### src/rtl/pulse_train_gen.sv
// pulse_train_gen: emits N square pulses with programmable high/low widths,
// one-cycle rise/fall strobes on every edge, and a done strobe at the end.
// Optional feature: define PULSE_TRAIN_ABORT_EN to add an `abort` input that
// cuts a running train short.
// Outputs are registered decodes of the FSM state, so every output lags the
// state register by one cycle (start at edge t -> out=1 at edge t+1).
module pulse_train_gen #(
  parameter int unsigned CNT_W = 8,
  parameter int unsigned LEN_W = 8
) (
  input  logic             clk,
  input  logic             rst_n,
  input  logic             start,
`ifdef PULSE_TRAIN_ABORT_EN
  input  logic             abort,
`endif
  input  logic [CNT_W-1:0] num_pulses,
  input  logic [LEN_W-1:0] high_len,
  input  logic [LEN_W-1:0] low_len,
  output logic             out,
  output logic             busy,
  output logic             rise,
  output logic             fall,
  output logic             done
);

  typedef enum logic [1:0] {
    S_IDLE = 2'd0,
    S_HIGH = 2'd1,
    S_LOW  = 2'd2,
    S_FIN  = 2'd3
  } state_t;

  state_t           r_state;
  state_t           w_state_nxt;
  logic [CNT_W-1:0] r_pulse_cnt;
  logic [CNT_W-1:0] w_pulse_cnt_nxt;
  logic [LEN_W-1:0] r_phase_cnt;
  logic [LEN_W-1:0] w_phase_cnt_nxt;
  logic [LEN_W-1:0] r_high_len;
  logic [LEN_W-1:0] w_high_len_nxt;
  logic [LEN_W-1:0] r_low_len;
  logic [LEN_W-1:0] w_low_len_nxt;

  logic             w_abort;
  logic             w_high_last;
  logic             w_low_last;

  logic             w_out;
  logic             w_busy;
  logic             w_rise;
  logic             w_fall;
  logic             w_done;

  logic             r_out;
  logic             r_busy;
  logic             r_rise;
  logic             r_fall;
  logic             r_done;

`ifdef PULSE_TRAIN_ABORT_EN
  assign w_abort = abort;
`else
  assign w_abort = 1'b0;
`endif

  // Latched lengths are always >= 1 while a train runs, so len-1 never wraps there.
  assign w_high_last = (r_phase_cnt == (r_high_len - LEN_W'(1)));
  assign w_low_last  = (r_phase_cnt == (r_low_len - LEN_W'(1)));

  // State, counter and parameter registers.
  always_ff @(posedge clk or negedge rst_n) begin
    if (!rst_n) begin
      r_state     <= S_IDLE;
      r_pulse_cnt <= '0;
      r_phase_cnt <= '0;
      r_high_len  <= '0;
      r_low_len   <= '0;
    end else begin
      r_state     <= w_state_nxt;
      r_pulse_cnt <= w_pulse_cnt_nxt;
      r_phase_cnt <= w_phase_cnt_nxt;
      r_high_len  <= w_high_len_nxt;
      r_low_len   <= w_low_len_nxt;
    end
  end

  // Next-state, counter updates and output decode.
  always_comb begin
    w_state_nxt     = r_state;
    w_pulse_cnt_nxt = r_pulse_cnt;
    w_phase_cnt_nxt = r_phase_cnt;
    w_high_len_nxt  = r_high_len;
    w_low_len_nxt   = r_low_len;
    w_out           = 1'b0;
    w_busy          = 1'b0;
    w_rise          = 1'b0;
    w_fall          = 1'b0;
    w_done          = 1'b0;

    unique case (r_state)
      S_IDLE: begin
        if (start) begin
          w_pulse_cnt_nxt = num_pulses;
          w_phase_cnt_nxt = '0;
          w_high_len_nxt  = (high_len == '0) ? LEN_W'(1) : high_len;
          w_low_len_nxt   = (low_len == '0) ? LEN_W'(1) : low_len;
          w_state_nxt     = (num_pulses == '0) ? S_FIN : S_HIGH;
        end
      end

      S_HIGH: begin
        w_out  = 1'b1;
        w_busy = 1'b1;
        w_rise = (r_phase_cnt == '0);
        if (w_abort) begin
          // One forced LOW cycle gives the closing fall strobe, then FIN.
          w_state_nxt     = S_LOW;
          w_phase_cnt_nxt = '0;
          w_pulse_cnt_nxt = CNT_W'(1);
          w_low_len_nxt   = LEN_W'(1);
        end else if (w_high_last) begin
          w_state_nxt     = S_LOW;
          w_phase_cnt_nxt = '0;
        end else begin
          w_phase_cnt_nxt = r_phase_cnt + LEN_W'(1);
        end
      end

      S_LOW: begin
        w_busy = 1'b1;
        w_fall = (r_phase_cnt == '0);
        if (w_abort) begin
          w_state_nxt     = S_FIN;
          w_phase_cnt_nxt = '0;
        end else if (w_low_last) begin
          w_phase_cnt_nxt = '0;
          if (r_pulse_cnt == CNT_W'(1)) begin
            w_state_nxt = S_FIN;
          end else begin
            w_state_nxt     = S_HIGH;
            w_pulse_cnt_nxt = r_pulse_cnt - CNT_W'(1);
          end
        end else begin
          w_phase_cnt_nxt = r_phase_cnt + LEN_W'(1);
        end
      end

      S_FIN: begin
        w_done      = 1'b1;
        w_state_nxt = S_IDLE;
      end

      default: begin
        w_state_nxt = S_IDLE;
      end
    endcase
  end

  // Output registers.
  always_ff @(posedge clk or negedge rst_n) begin
    if (!rst_n) begin
      r_out  <= 1'b0;
      r_busy <= 1'b0;
      r_rise <= 1'b0;
      r_fall <= 1'b0;
      r_done <= 1'b0;
    end else begin
      r_out  <= w_out;
      r_busy <= w_busy;
      r_rise <= w_rise;
      r_fall <= w_fall;
      r_done <= w_done;
    end
  end

  assign out  = r_out;
  assign busy = r_busy;
  assign rise = r_rise;
  assign fall = r_fall;
  assign done = r_done;

endmodule
### config.mk
export PLATFORM = ihp-sg13g2
export DESIGN_NAME = pulse_train_gen
export DESIGN_NICKNAME = d
export VERILOG_FILES = /design/src/rtl/pulse_train_gen.sv
export SDC_FILE = /design/constraint.sdc
export NUM_CORES = 1
export LEC_CHECK = 0
export BUFFER_PORTS_ARGS = -buffer_cell sg13g2_buf_2
export CAP_MARGIN = 20
export CORE_MARGIN = 20
export CORE_UTILIZATION = 61
export CTS_BUF_LIST = sg13g2_buf_4 sg13g2_buf_8 sg13g2_buf_16
export DETAILED_ROUTE_END_ITERATION = 12
export GPL_ROUTABILITY_DRIVEN = 0
export GPL_TIMING_DRIVEN = 1
export PLACE_DENSITY = 0.85
export SYNTH_ARGS = -nofsm -noshare
export SYNTH_HDL_FRONTEND = slang
export SYNTH_SLANG_ARGS = --single-unit
### constraint.sdc
create_clock -name clk -period 2.7 [get_ports clk]
set_input_delay 0 -clock clk [delete_from_list [all_inputs] [get_ports clk]]
set_output_delay 0 -clock clk [all_outputs]
set_load 0.005 [all_outputs]
==> out/metrics.csv, run 1 <==
stage,metric,value,unit
outcome,outcome,finished clean,
worst_setup_path,crit_arrival,1.82,ns
synth,synth-warning-count,1,
sta,max_slew.worst_pin.slew,0.425,ns
placed_design,place_inst,293,
grt,grt_max_degree,9,
synth,yosys.cell_types.count,33,
synth,yosysSeqAreaShare,0.458,
synth,syn_inst,254,
sta,relSlewSlack,0.830,
worst_setup_path,crit_fanout,8,
sta,fin_skew,0.00926,ns
cells_and_area,num-fill-cells,262,
sta,fin_crit_sh,0.643,
worst_setup_path,end_kind,flip-flop,
synth,synth_nets,281,
grt,grt_pass1_wl,13.4,mm
floorplanning,n_tap_cell,0,
worst_setup_path,startpoint_type,flip-flop,
grt,overflow,0,
sta,rsz0062_at_grt,false,
floorplanning,die_y,123,µm
synth,synth_area_per_cell,16.4,µm²
clocking,post-cts-setup-buffer-count,0,
route,route.metal3.wl,3.54,mm
cells_and_area,layout.cells.non_filler,321,
route,drc,0,
sta,final_max_slew_viol_count,0,
placed_design,io_buffers,31,
clocking,cts_made_buffers,9,
cells_and_area,drive_gt1_frac,0.143,
run,maxCapViolCount,0,
cells_and_area,final_nets,349,
grt,track_usage,0.0775,
clocking,cts.path.max_buffers,2,
floorplanning,io_pins,32,
route,first_iter_violations,105,
placed_design,place_hpwl,5.93,mm
route,vias,2124,
floorplanning,fp-row-count,21,
route,wl_per_cell,26.1,µm
clocking,htree_levels,3,
route,ant_nets,0,
worst_setup_path,required,2.79,ns
sta,drv_fanout,0,
grt,antenna_found_initial,0,
clocking,cts_hold_buf,18,
clocking,clock_sinks,39,
synth,ys_seq_elements,39,
sta,worst_slack,0.965,ns
clocking,clk_pin_slew_worst_paths,0.04,ns
cells_and_area,areaGrowthSynthToFinish,18.4,%
hold_path,hold_path.class,input pin to flip-flop,
clocking,cts_root_buffer,buf_4,
floorplanning,start_util,0.640,
floorplanning,dieArea,15100,µm²
sta,finalSetupTns,0,ns
synth,ys.flop_type,dfrbpq_1,
floorplanning,die_w,123,µm
power,powerDensity,468,nW/µm²
sta,setup_violations,0,
power,p_leak,0.134,µW
route,first_pass_iters,4,
worst_setup_path,r2r_setup_slack,0.96,ns
route,drt-metal2-wl,4.40,mm
power,power,2310,µW
cells_and_area,antenna_cells,0,
synth,muxShareOfSynthArea,0.0874,
sta,max_freq,576,MHz
grt,grt_pass1_vias,2161,
synth,synthXorXnorAreaFrac,0.0661,
sta,period_needed,1.74,ns
sta,finalHoldViolCount,0,
clocking,clk_latency,0.23,ns
route,wl_metal4,424,µm
route,routed_wl,8.37,mm
worst_setup_path,path_class,flip-flop to flip-flop,
clocking,cts_resized,0,
power,vdd.ir_drop.worst,0.00407,V
route,routed_via_density,6.62,
synth,synth_comb_area_leader,simple AND/OR/NAND/NOR gates,
synth,syn-cell-area,4170,µm²
floorplanning,coreArea,6520,µm²
synth,synth_compound_area_frac,0.114,
clocking,cts_tree,built,
synth,synth-simple-area-share,0.259,
placed_design,place_ws,1.09,ns
[cells in the final DEF (no fill, tap or decap), types with 5 or more instances in the layout]
master and count:
buf_1 13, dlygate4sd3_1 18, nor4_1 8, buf_2 31
o21ai_1 20, inv_1 6, mux2_1 19, a22oi_1 5
and2_1 7, a21oi_1 10, nor2b_1 8, buf_4 9
nor3_1 10, nand2_1 24, a21o_1 6, nor2_1 29
dfrbpq_1 39, xor2_1 7, nand3_1 9, xnor2_1 12
[flip-flops by register name (all words and copies together) (netlist names), 2 cells and up]
| register | flops |
|---|---|
| r_high_len | 8 |
| r_pulse_cnt | 8 |
| r_state | 2 |
| r_low_len | 8 |
| r_phase_cnt | 8 |
[report_power, final]
part / switching, µW / internal [µW]
registers: 151 / 1100
clock network: 130 / 123
logic: 416 / 387
[worst paths after layout]
kind | start | endpoint | depth (start not counted)
worst max-delay path | r_high_len[0]$_DFFE_PN0P_ | r_phase_cnt[4]$_DFFE_PN0P_ | 7
worst min-delay path | num_pulses[6] | r_pulse_cnt[6]$_DFFE_PN0P_ | 3
worst max register to register | r_high_len[0]$_DFFE_PN0P_ | r_phase_cnt[4]$_DFFE_PN0P_ | 7
worst min register to register | r_pulse_cnt[2]$_DFFE_PN0P_ | r_pulse_cnt[2]$_DFFE_PN0P_ | 2
max in group asynchronous | rst_n | r_high_len[2]$_DFFE_PN0P_ | 5
min in group asynchronous | rst_n | r_low_len[5]$_DFFE_PN0P_ | 2
[stage by stage]
stage                     instance area, µm²  hold slack (ns)   util
after floorplan                         4170           0.0970      -
after global placement                  4510            0.185  0.692
after detailed placement                4510            0.186  0.692
after CTS                               4940          0.00385  0.758
after global routing                    4940           0.0104  0.758
final                                   4940           0.0162  0.758
[final cells by class]
| type | count | area, µm² | share of cell area |
|---|---|---|---|
| Clock inverter | 1 | 5.44 | 0.00110 |
| Inverter | 5 | 27.2 | 0.00551 |
| Multi-Input combinational cell | 205 | 2200 | 0.445 |
| Sequential cell | 39 | 1910 | 0.387 |
| Clock buffer | 9 | 131 | 0.0265 |
| Timing Repair Buffer | 62 | 670 | 0.136 |
[per-layer routing]
layer   global-route usage  part of all wire  vias to the layer above
Metal1                   -                 -                     1068
Metal2               0.208              0.53                      975
Metal3               0.114              0.42                       81
Metal4                   0             0.051                        0
Metal5                   0                 0                        -
[synthesized netlist by cell type (5+ instances only)]
library cell	number	share of area
dfrbpq_1	39	0.46
nor2_1	29	0.050
nand2_1	24	0.042
o21ai_1	20	0.043
mux2_1	19	0.083
xnor2_1	12	0.042
a21oi_1	10	0.022
nor3_1	10	0.022
nand3_1	9	0.020
nor2b_1	8	0.017
nor4_1	8	0.021
and2_1	7	0.015
xor2_1	7	0.024
a21o_1	6	0.018
a22oi_1	5	0.013
inv_1	5	0.0065
[worst max-delay path, stage by stage, from the launching register on]
cell and delay (ns):
dfrbpq_1 0.24, or4_1 0.28, nor3_1 0.20, mux2_1 0.21
o21ai_1 0.04, a21oi_1 0.13, nor4_2 0.36, nor2_1 0.14
[cell families (layout without fill, tap and decap cells)]
kind of cell              after synthesis  after routing
buffers and inverters                  10             77
xor gates and xnor gates               19             19
DFF                                    39             39
and+or+nand+nor                       120            120
muxes                                  20             20
AOI/OAI and AO/OA                      46             46
(Power assumes the default switching activity.)
==> run 2: changes to the inputs <==
--- a/config.mk
+++ b/config.mk
@@ -5,15 +5,16 @@
 export SDC_FILE = /design/constraint.sdc
 export NUM_CORES = 1
 export LEC_CHECK = 0
+export ABC_AREA = 1
 export BUFFER_PORTS_ARGS = -buffer_cell sg13g2_buf_2
 export CAP_MARGIN = 20
 export CORE_MARGIN = 20
-export CORE_UTILIZATION = 61
+export CORE_UTILIZATION = 58
 export CTS_BUF_LIST = sg13g2_buf_4 sg13g2_buf_8 sg13g2_buf_16
 export DETAILED_ROUTE_END_ITERATION = 12
 export GPL_ROUTABILITY_DRIVEN = 0
 export GPL_TIMING_DRIVEN = 1
-export PLACE_DENSITY = 0.85
+export PLACE_DENSITY = 0.82
 export SYNTH_ARGS = -nofsm -noshare
 export SYNTH_HDL_FRONTEND = slang
 export SYNTH_SLANG_ARGS = --single-unit
==> constraint.sdc (replaced) <==
create_clock -name clk -period 1.8 [get_ports clk]
set_input_delay 0 -clock clk [delete_from_list [all_inputs] [get_ports clk]]
set_output_delay 0 -clock clk [all_outputs]
set_load 0.005 [all_outputs]
==> out/metrics.csv, run 2 <==
stage,metric,value,unit
clocking,clock_sinks,39,
sta,max_slew.worst_pin.slew,0.310,ns
sta,fin_skew,0.00631,ns
sta,setup_violations,0,
hold_path,hold_path.class,input pin to flip-flop,
clocking,cts_resized,0,
floorplanning,fp-row-count,21,
synth,synth_area_per_cell,13.6,µm²
cells_and_area,final_cell_area,4910,µm²
cells_and_area,num-fill-cells,329,
floorplanning,dieArea,15600,µm²
power,pwr-share-clk,0.111,
floorplanning,coreArea,6710,µm²
worst_setup_path,r2r_start,r_low_len[0]$_DFFE_PN0P_,
worst_setup_path,end_kind,flip-flop,
grt,grt_pass1_vias,2018,
power,vdd.ir_drop.worst,0.00626,V
worst_setup_path,required,1.90,ns
clocking,cts_made_buffers,9,
route,first_iter_violations,69,
synth,yosys.cell_count.top_type,nand2_1,
sta,drv_fanout,0,
clocking,clk_latency,0.23,ns
worst_setup_path,rr_endpoint,r_pulse_cnt[3]$_DFFE_PN0P_,
power,p_switching,1030,µW
floorplanning,n_tap_cell,0,
power,intPower,2360,µW
clocking,post-cts-setup-buffer-count,0,
sta,relSlewSlack,0.876,
synth,yosys.area.top_type,dfrbpq_1,
route,drt-metal2-wl,4.14,mm
route,routed_wl,7.67,mm
clocking,cts_hold_buf,17,
sta,finalSetupTns,0,ns
route,ant_nets,0,
outcome,outcome,finished clean,
worst_setup_path,crit_path_top_delay_cell,dfrbpq_1,
synth,synth-warning-count,1,
synth,yosys.cell_types.count,23,
floorplanning,io_pins,32,
cells_and_area,antenna_cells,0,
sta,finalHoldViolCount,0,
power,powerDensity,691,nW/µm²
route,first_pass_iters,4,
grt,track_usage,0.0707,
cells_and_area,mostFrequentLayoutCell,nand2_1,
grt,grt_pass1_wl,12.2,mm
floorplanning,start_util,0.621,
route,route.metal3.wl,3.24,mm
grt,overflow,0,
sta,fin_crit_sh,0.891,
synth,yosys-top-cells-count,"nand2_1, dfrbpq_1, inv_1, nor2_1, nand3_1",
placed_design,place_hpwl,5.58,mm
route,wl_per_cell,20.6,µm
placed_design,io_buffers,31,
hold_path,hold_depth,5,
synth,yosysSeqAreaShare,0.459,
clocking,cts_root_buffer,buf_4,
cells_and_area,drive_gt1_frac,0.126,
route,drc,0,
worst_setup_path,r2r_cells,11,
route,routed_via_density,5.55,
route,vias,2065,
synth,syn-cell-area,4160,µm²
power,power_frac_comb,0.345,
worst_setup_path,max_stage_delay,0.22,ns
cells_and_area,final_cell_mix,"nand2_1, dfrbpq_1, inv_1, buf_2, nor2_1",
clocking,cts.path.max_buffers,2,
power,switching_share,0.305,
hold_path,worstHoldEndpoint,r_pulse_cnt[7]$_DFFE_PN0P_,
worst_setup_path,crit_chain,"nor2_2, nand3_1, nor2_1, nand3_1, xnor2_1, nor2_1, nand2_1, nand2_1, buf_1, nand3_1, nand2_1",
grt,grt_max_degree,9,
floorplanning,die_w,125,µm
placed_design,place_inst,345,
worst_setup_path,r2r_setup_slack,0.20,ns
clocking,cts_tree,built,
hold_path,hp-start,num_pulses[7],
cells_and_area,post-route-util,0.732,
worst_setup_path,crit_fanout,8,
sta,hold_slack,0.0403,ns
run,maxCapViolCount,0,
route,wl_metal4,289,µm
cells_and_area,areaGrowthSynthToFinish,17.9,%
power,p_leak,0.137,µW
synth,ys.flop_type,dfrbpq_1,
cells_and_area,final_nets,400,
placed_design,post_dp_cell_area,4500,µm²
floorplanning,die_y,125,µm
sta,period_needed,1.60,ns
sta,max_freq,623,MHz
worst_setup_path,startpoint_type,flip-flop,
synth,synth_nets,334,
cells_and_area,layout.cells.non_filler,372,
worst_setup_path,crit_arrival,1.71,ns
synth,syn_inst,307,
worst_setup_path,path_class,flip-flop to flip-flop,
power,p_seq_frac,0.543,
grt,antenna_found_initial,0,
sta,final_max_slew_viol_count,0,
clocking,htree_levels,3,
sta,rsz0062_at_grt,false,
synth,ys_seq_elements,39,
clocking,clk_pin_slew_worst_paths,0.04,ns
synth,yosys-top-cells-area,"dfrbpq_1, nand2_1, xnor2_1, nor2_1, inv_1",
synth,yosysTopAreaCellShare,0.459,
==> run 2: through the flow <==
stage                     setup WS, ns  total power (µW)
after floorplan                  0.520              2690
after global placement           0.292              2930
after detailed placement         0.263              2970
after CTS                        0.205              3370
after global routing           0.00668              3610
final                            0.196              3390
==> run 2: logic make-up (layout without fill, tap and decap cells) <==
logic type | after synthesis | after routing | share of synthesized area
flops | 39 | 39 | 0.459
xor+xnor | 21 | 21 | 0.0732
compound gates | 34 | 34 | 0.0767
simple gates | 170 | 170 | 0.332
buf+inv | 43 | 108 | 0.0593
==> run 2: how the worst max path moves through the flow <==
stage                              startpoint                          to  depth (start not counted)
floorplan           r_high_len[1]$_DFFE_PN0P_  r_phase_cnt[0]$_DFFE_PN0P_                         10
CTS                  r_low_len[1]$_DFFE_PN0P_  r_pulse_cnt[3]$_DFFE_PN0P_                         11
detailed placement   r_low_len[1]$_DFFE_PN0P_  r_pulse_cnt[0]$_DFFE_PN0P_                         11
global route         r_low_len[1]$_DFFE_PN0P_  r_pulse_cnt[3]$_DFFE_PN0P_                         13
finish               r_low_len[0]$_DFFE_PN0P_  r_pulse_cnt[3]$_DFFE_PN0P_                         11
global placement     r_low_len[1]$_DFFE_PN0P_  r_pulse_cnt[0]$_DFFE_PN0P_                         12
==> run 2: layout make-up <==
cell class / instances / area [µm²] / share of cell area
Clock buffer: 9 / 131 / 0.0266
Clock inverter: 1 / 5.44 / 0.00111
Inverter: 37 / 201 / 0.0410
Multi-Input combinational cell: 225 / 2010 / 0.409
Sequential cell: 39 / 1910 / 0.389
Timing Repair Buffer: 61 / 655 / 0.133
==> run 2: critical path, delay by kind of cell (launching register included) <==
kind,cells,cell delay [ns]
and+or+nand+nor,9,0.96
DFF,1,0.22
buffers and inverters,1,0.18
xor gates and xnor gates,1,0.13
==> run 2: metal layers <==
layer / GRT usage / share of wire / vias up
Metal1: - / - / 1140
Metal2: 0.182 / 0.54 / 877
Metal3: 0.108 / 0.42 / 48
Metal4: 0.00241 / 0.038 / 0
Metal5: 0 / 0 / -
==> run 2: power groups by stage <==
stage | logic [µW] | clock network (µW) | registers (µW)
after floorplan | 895 | 0 | 1790
after global placement | 1090 | 0 | 1840
after detailed placement | 1120 | 0 | 1850
after CTS | 1150 | 383 | 1840
after global routing | 1310 | 424 | 1870
final | 1170 | 378 | 1840
==> run 3: changes to the inputs <==
--- a/config.mk
+++ b/config.mk
@@ -15,6 +15,7 @@
 export GPL_ROUTABILITY_DRIVEN = 0
 export GPL_TIMING_DRIVEN = 1
 export PLACE_DENSITY = 0.82
+export SETUP_SLACK_MARGIN = 0.2
 export SYNTH_ARGS = -nofsm -noshare
 export SYNTH_HDL_FRONTEND = slang
 export SYNTH_SLANG_ARGS = --single-unit
==> out/metrics.csv, run 3 (synthesized netlist as in run 2, its figures left out) <==
stage,metric,value,unit
worst_setup_path,path_buf_inv,1,
route,routed_wl,7.84,mm
worst_setup_path,crit_path_top_delay_cell,dfrbpq_1,
floorplanning,die_w,125,µm
worst_setup_path,required,1.90,ns
worst_setup_path,crit_chain,"nor2_2, nand3_1, nor2_2, nand3_1, xnor2_1, nor2_1, nand2_1, nand2_2, buf_4, nand3_1, nand2_1",
cells_and_area,final_cell_mix,"nand2_1, dfrbpq_1, inv_1, buf_2, nor2_1",
worst_setup_path,cp_top_family,simple AND/OR/NAND/NOR gates,
power,powerDensity,691,nW/µm²
cells_and_area,final_nets,404,
clocking,cts_root_buffer,buf_4,
outcome,outcome,finished clean,
hold_path,hold_path.class,input pin to flip-flop,
run,maxCapViolCount,0,
sta,max_slew.worst_pin.slew,0.241,ns
floorplanning,io_pins,32,
route,drc,0,
worst_setup_path,r2r_start,r_low_len[0]$_DFFE_PN0P_,
sta,finalHoldViolCount,0,
route,first_pass_iters,4,
cells_and_area,num-fill-cells,325,
sta,final_max_slew_viol_count,0,
cells_and_area,mostFrequentLayoutCell,nand2_1,
sta,fin_skew,0.00637,ns
floorplanning,coreArea,6710,µm²
worst_setup_path,cpMostUsedCell,nand3_1,
route,first_iter_violations,71,
worst_setup_path,path_class,flip-flop to flip-flop,
route,vias,2134,
worst_setup_path,r2r_setup_slack,0.32,ns
grt,antenna_found_initial,0,
grt,overflow,0,
clocking,clk_latency,0.23,ns
sta,hold_slack,0.0381,ns
floorplanning,dieArea,15600,µm²
sta,relSlewSlack,0.904,
floorplanning,start_util,0.621,
sta,rsz0062_at_grt,true,
sta,period_needed,1.48,ns
worst_setup_path,startpoint_type,flip-flop,
cells_and_area,antenna_cells,0,
hold_path,hp-start,num_pulses[7],
clocking,cts.path.max_buffers,2,
grt,grt_pass1_wl,12.2,mm
worst_setup_path,crit_arrival,1.58,ns
clocking,htree_levels,3,
grt,track_usage,0.0707,
grt,grt_max_degree,9,
floorplanning,n_tap_cell,0,
worst_setup_path,max_stage_delay,0.22,ns
clocking,cts_tree,built,
route,routed_via_density,5.68,
clocking,clock_sinks,39,
hold_path,worstHoldEndpoint,r_pulse_cnt[7]$_DFFE_PN0P_,
worst_setup_path,crit_fanout,8,
placed_design,place_hpwl,5.58,mm
power,vdd.ir_drop.worst,0.00627,V
floorplanning,fp-row-count,21,
cells_and_area,areaGrowthSynthToFinish,19.0,%
floorplanning,die_y,125,µm
sta,drv_fanout,0,
sta,max_freq,677,MHz
clocking,clk_pin_slew_worst_paths,0.04,ns
clocking,cts_made_buffers,9,
sta,fin_crit_sh,0.820,
sta,setup_violations,0,
hold_path,hold_depth,5,
placed_design,io_buffers,31,
grt,grt_pass1_vias,2018,
power,p_leak,0.134,µW
sta,finalSetupTns,0,ns
route,wl_per_cell,20.8,µm
worst_setup_path,r2r_cells,11,
worst_setup_path,end_kind,flip-flop,
worst_setup_path,rr_endpoint,r_pulse_cnt[3]$_DFFE_PN0P_,
route,ant_nets,0,
cells_and_area,drive_gt1_frac,0.136,
run 3: cell types whose count changed in the layout (fill, tap and decap cells not counted), sizes merged:
cell | before | now
buf | 53 | 57
run 3: layout make-up:
| class | count | area [µm²] | area share |
|---|---|---|---|
| Clock inverter | 1 | 5.44 | 0.00110 |
| Timing Repair Buffer | 65 | 691 | 0.139 |
| Sequential cell | 39 | 1910 | 0.385 |
| Inverter | 37 | 201 | 0.0406 |
| Multi-Input combinational cell | 225 | 2020 | 0.407 |
| Clock buffer | 9 | 131 | 0.0264 |
run 3: how the worst max path moves through the flow:
stage / from / to / depth (start not counted)
after floorplan: r_high_len[1]$_DFFE_PN0P_ / r_phase_cnt[0]$_DFFE_PN0P_ / 10
after global placement: r_low_len[1]$_DFFE_PN0P_ / r_pulse_cnt[0]$_DFFE_PN0P_ / 12
after detailed placement: r_low_len[1]$_DFFE_PN0P_ / r_pulse_cnt[0]$_DFFE_PN0P_ / 11
after CTS: r_low_len[1]$_DFFE_PN0P_ / r_pulse_cnt[3]$_DFFE_PN0P_ / 11
after global routing: r_low_len[0]$_DFFE_PN0P_ / r_pulse_cnt[3]$_DFFE_PN0P_ / 13
final: r_low_len[0]$_DFFE_PN0P_ / r_pulse_cnt[3]$_DFFE_PN0P_ / 11
run 3: per-stage QoR:
step / worst slack, ns / instances / instance area [µm²] / utilization / power [µW]
after floorplan: 0.520 / 307 / 4160 / - / 2690
after global placement: 0.292 / 345 / 4500 / 0.670 / 2930
after detailed placement: 0.263 / 345 / 4500 / 0.670 / 2970
after CTS: 0.205 / 372 / 4910 / 0.732 / 3370
after global routing: 0.200 / 376 / 4960 / 0.739 / 3640
final: 0.323 / 376 / 4960 / 0.739 / 3420
run 3: worst register-to-register path: stages, from the launching register on:
cell and delay (ns):
dfrbpq_1 0.22, nor2_2 0.10, nand3_1 0.15, nor2_2 0.08, nand3_1 0.14, xnor2_1 0.12
nor2_1 0.06, nand2_1 0.09, nand2_2 0.08, buf_4 0.13, nand3_1 0.10, nand2_1 0.07
run 3: timing repair:
item | 4_1_cts | 5_1_grt
endpoints found under the setup margin | 0 | 16
hold endpoints to repair | 18 | 0
setup buffers | 0 | 4
hold buffers | 17 | 0
gates resized for setup | 0 | 5
run 3: layer usage:
layer | global-route usage | routed length [µm] | vias to the layer above
Metal5 | 0 | 2 | -
Metal4 | 0.00241 | 404 | 2
Metal1 | - | - | 1149
Metal2 | 0.182 | 4130 | 914
Metal3 | 0.108 | 3300 | 69
run 3: where the power goes:
group	internal, µW	switching [µW]
registers	1650	194
logic	537	664
clock network	185	193
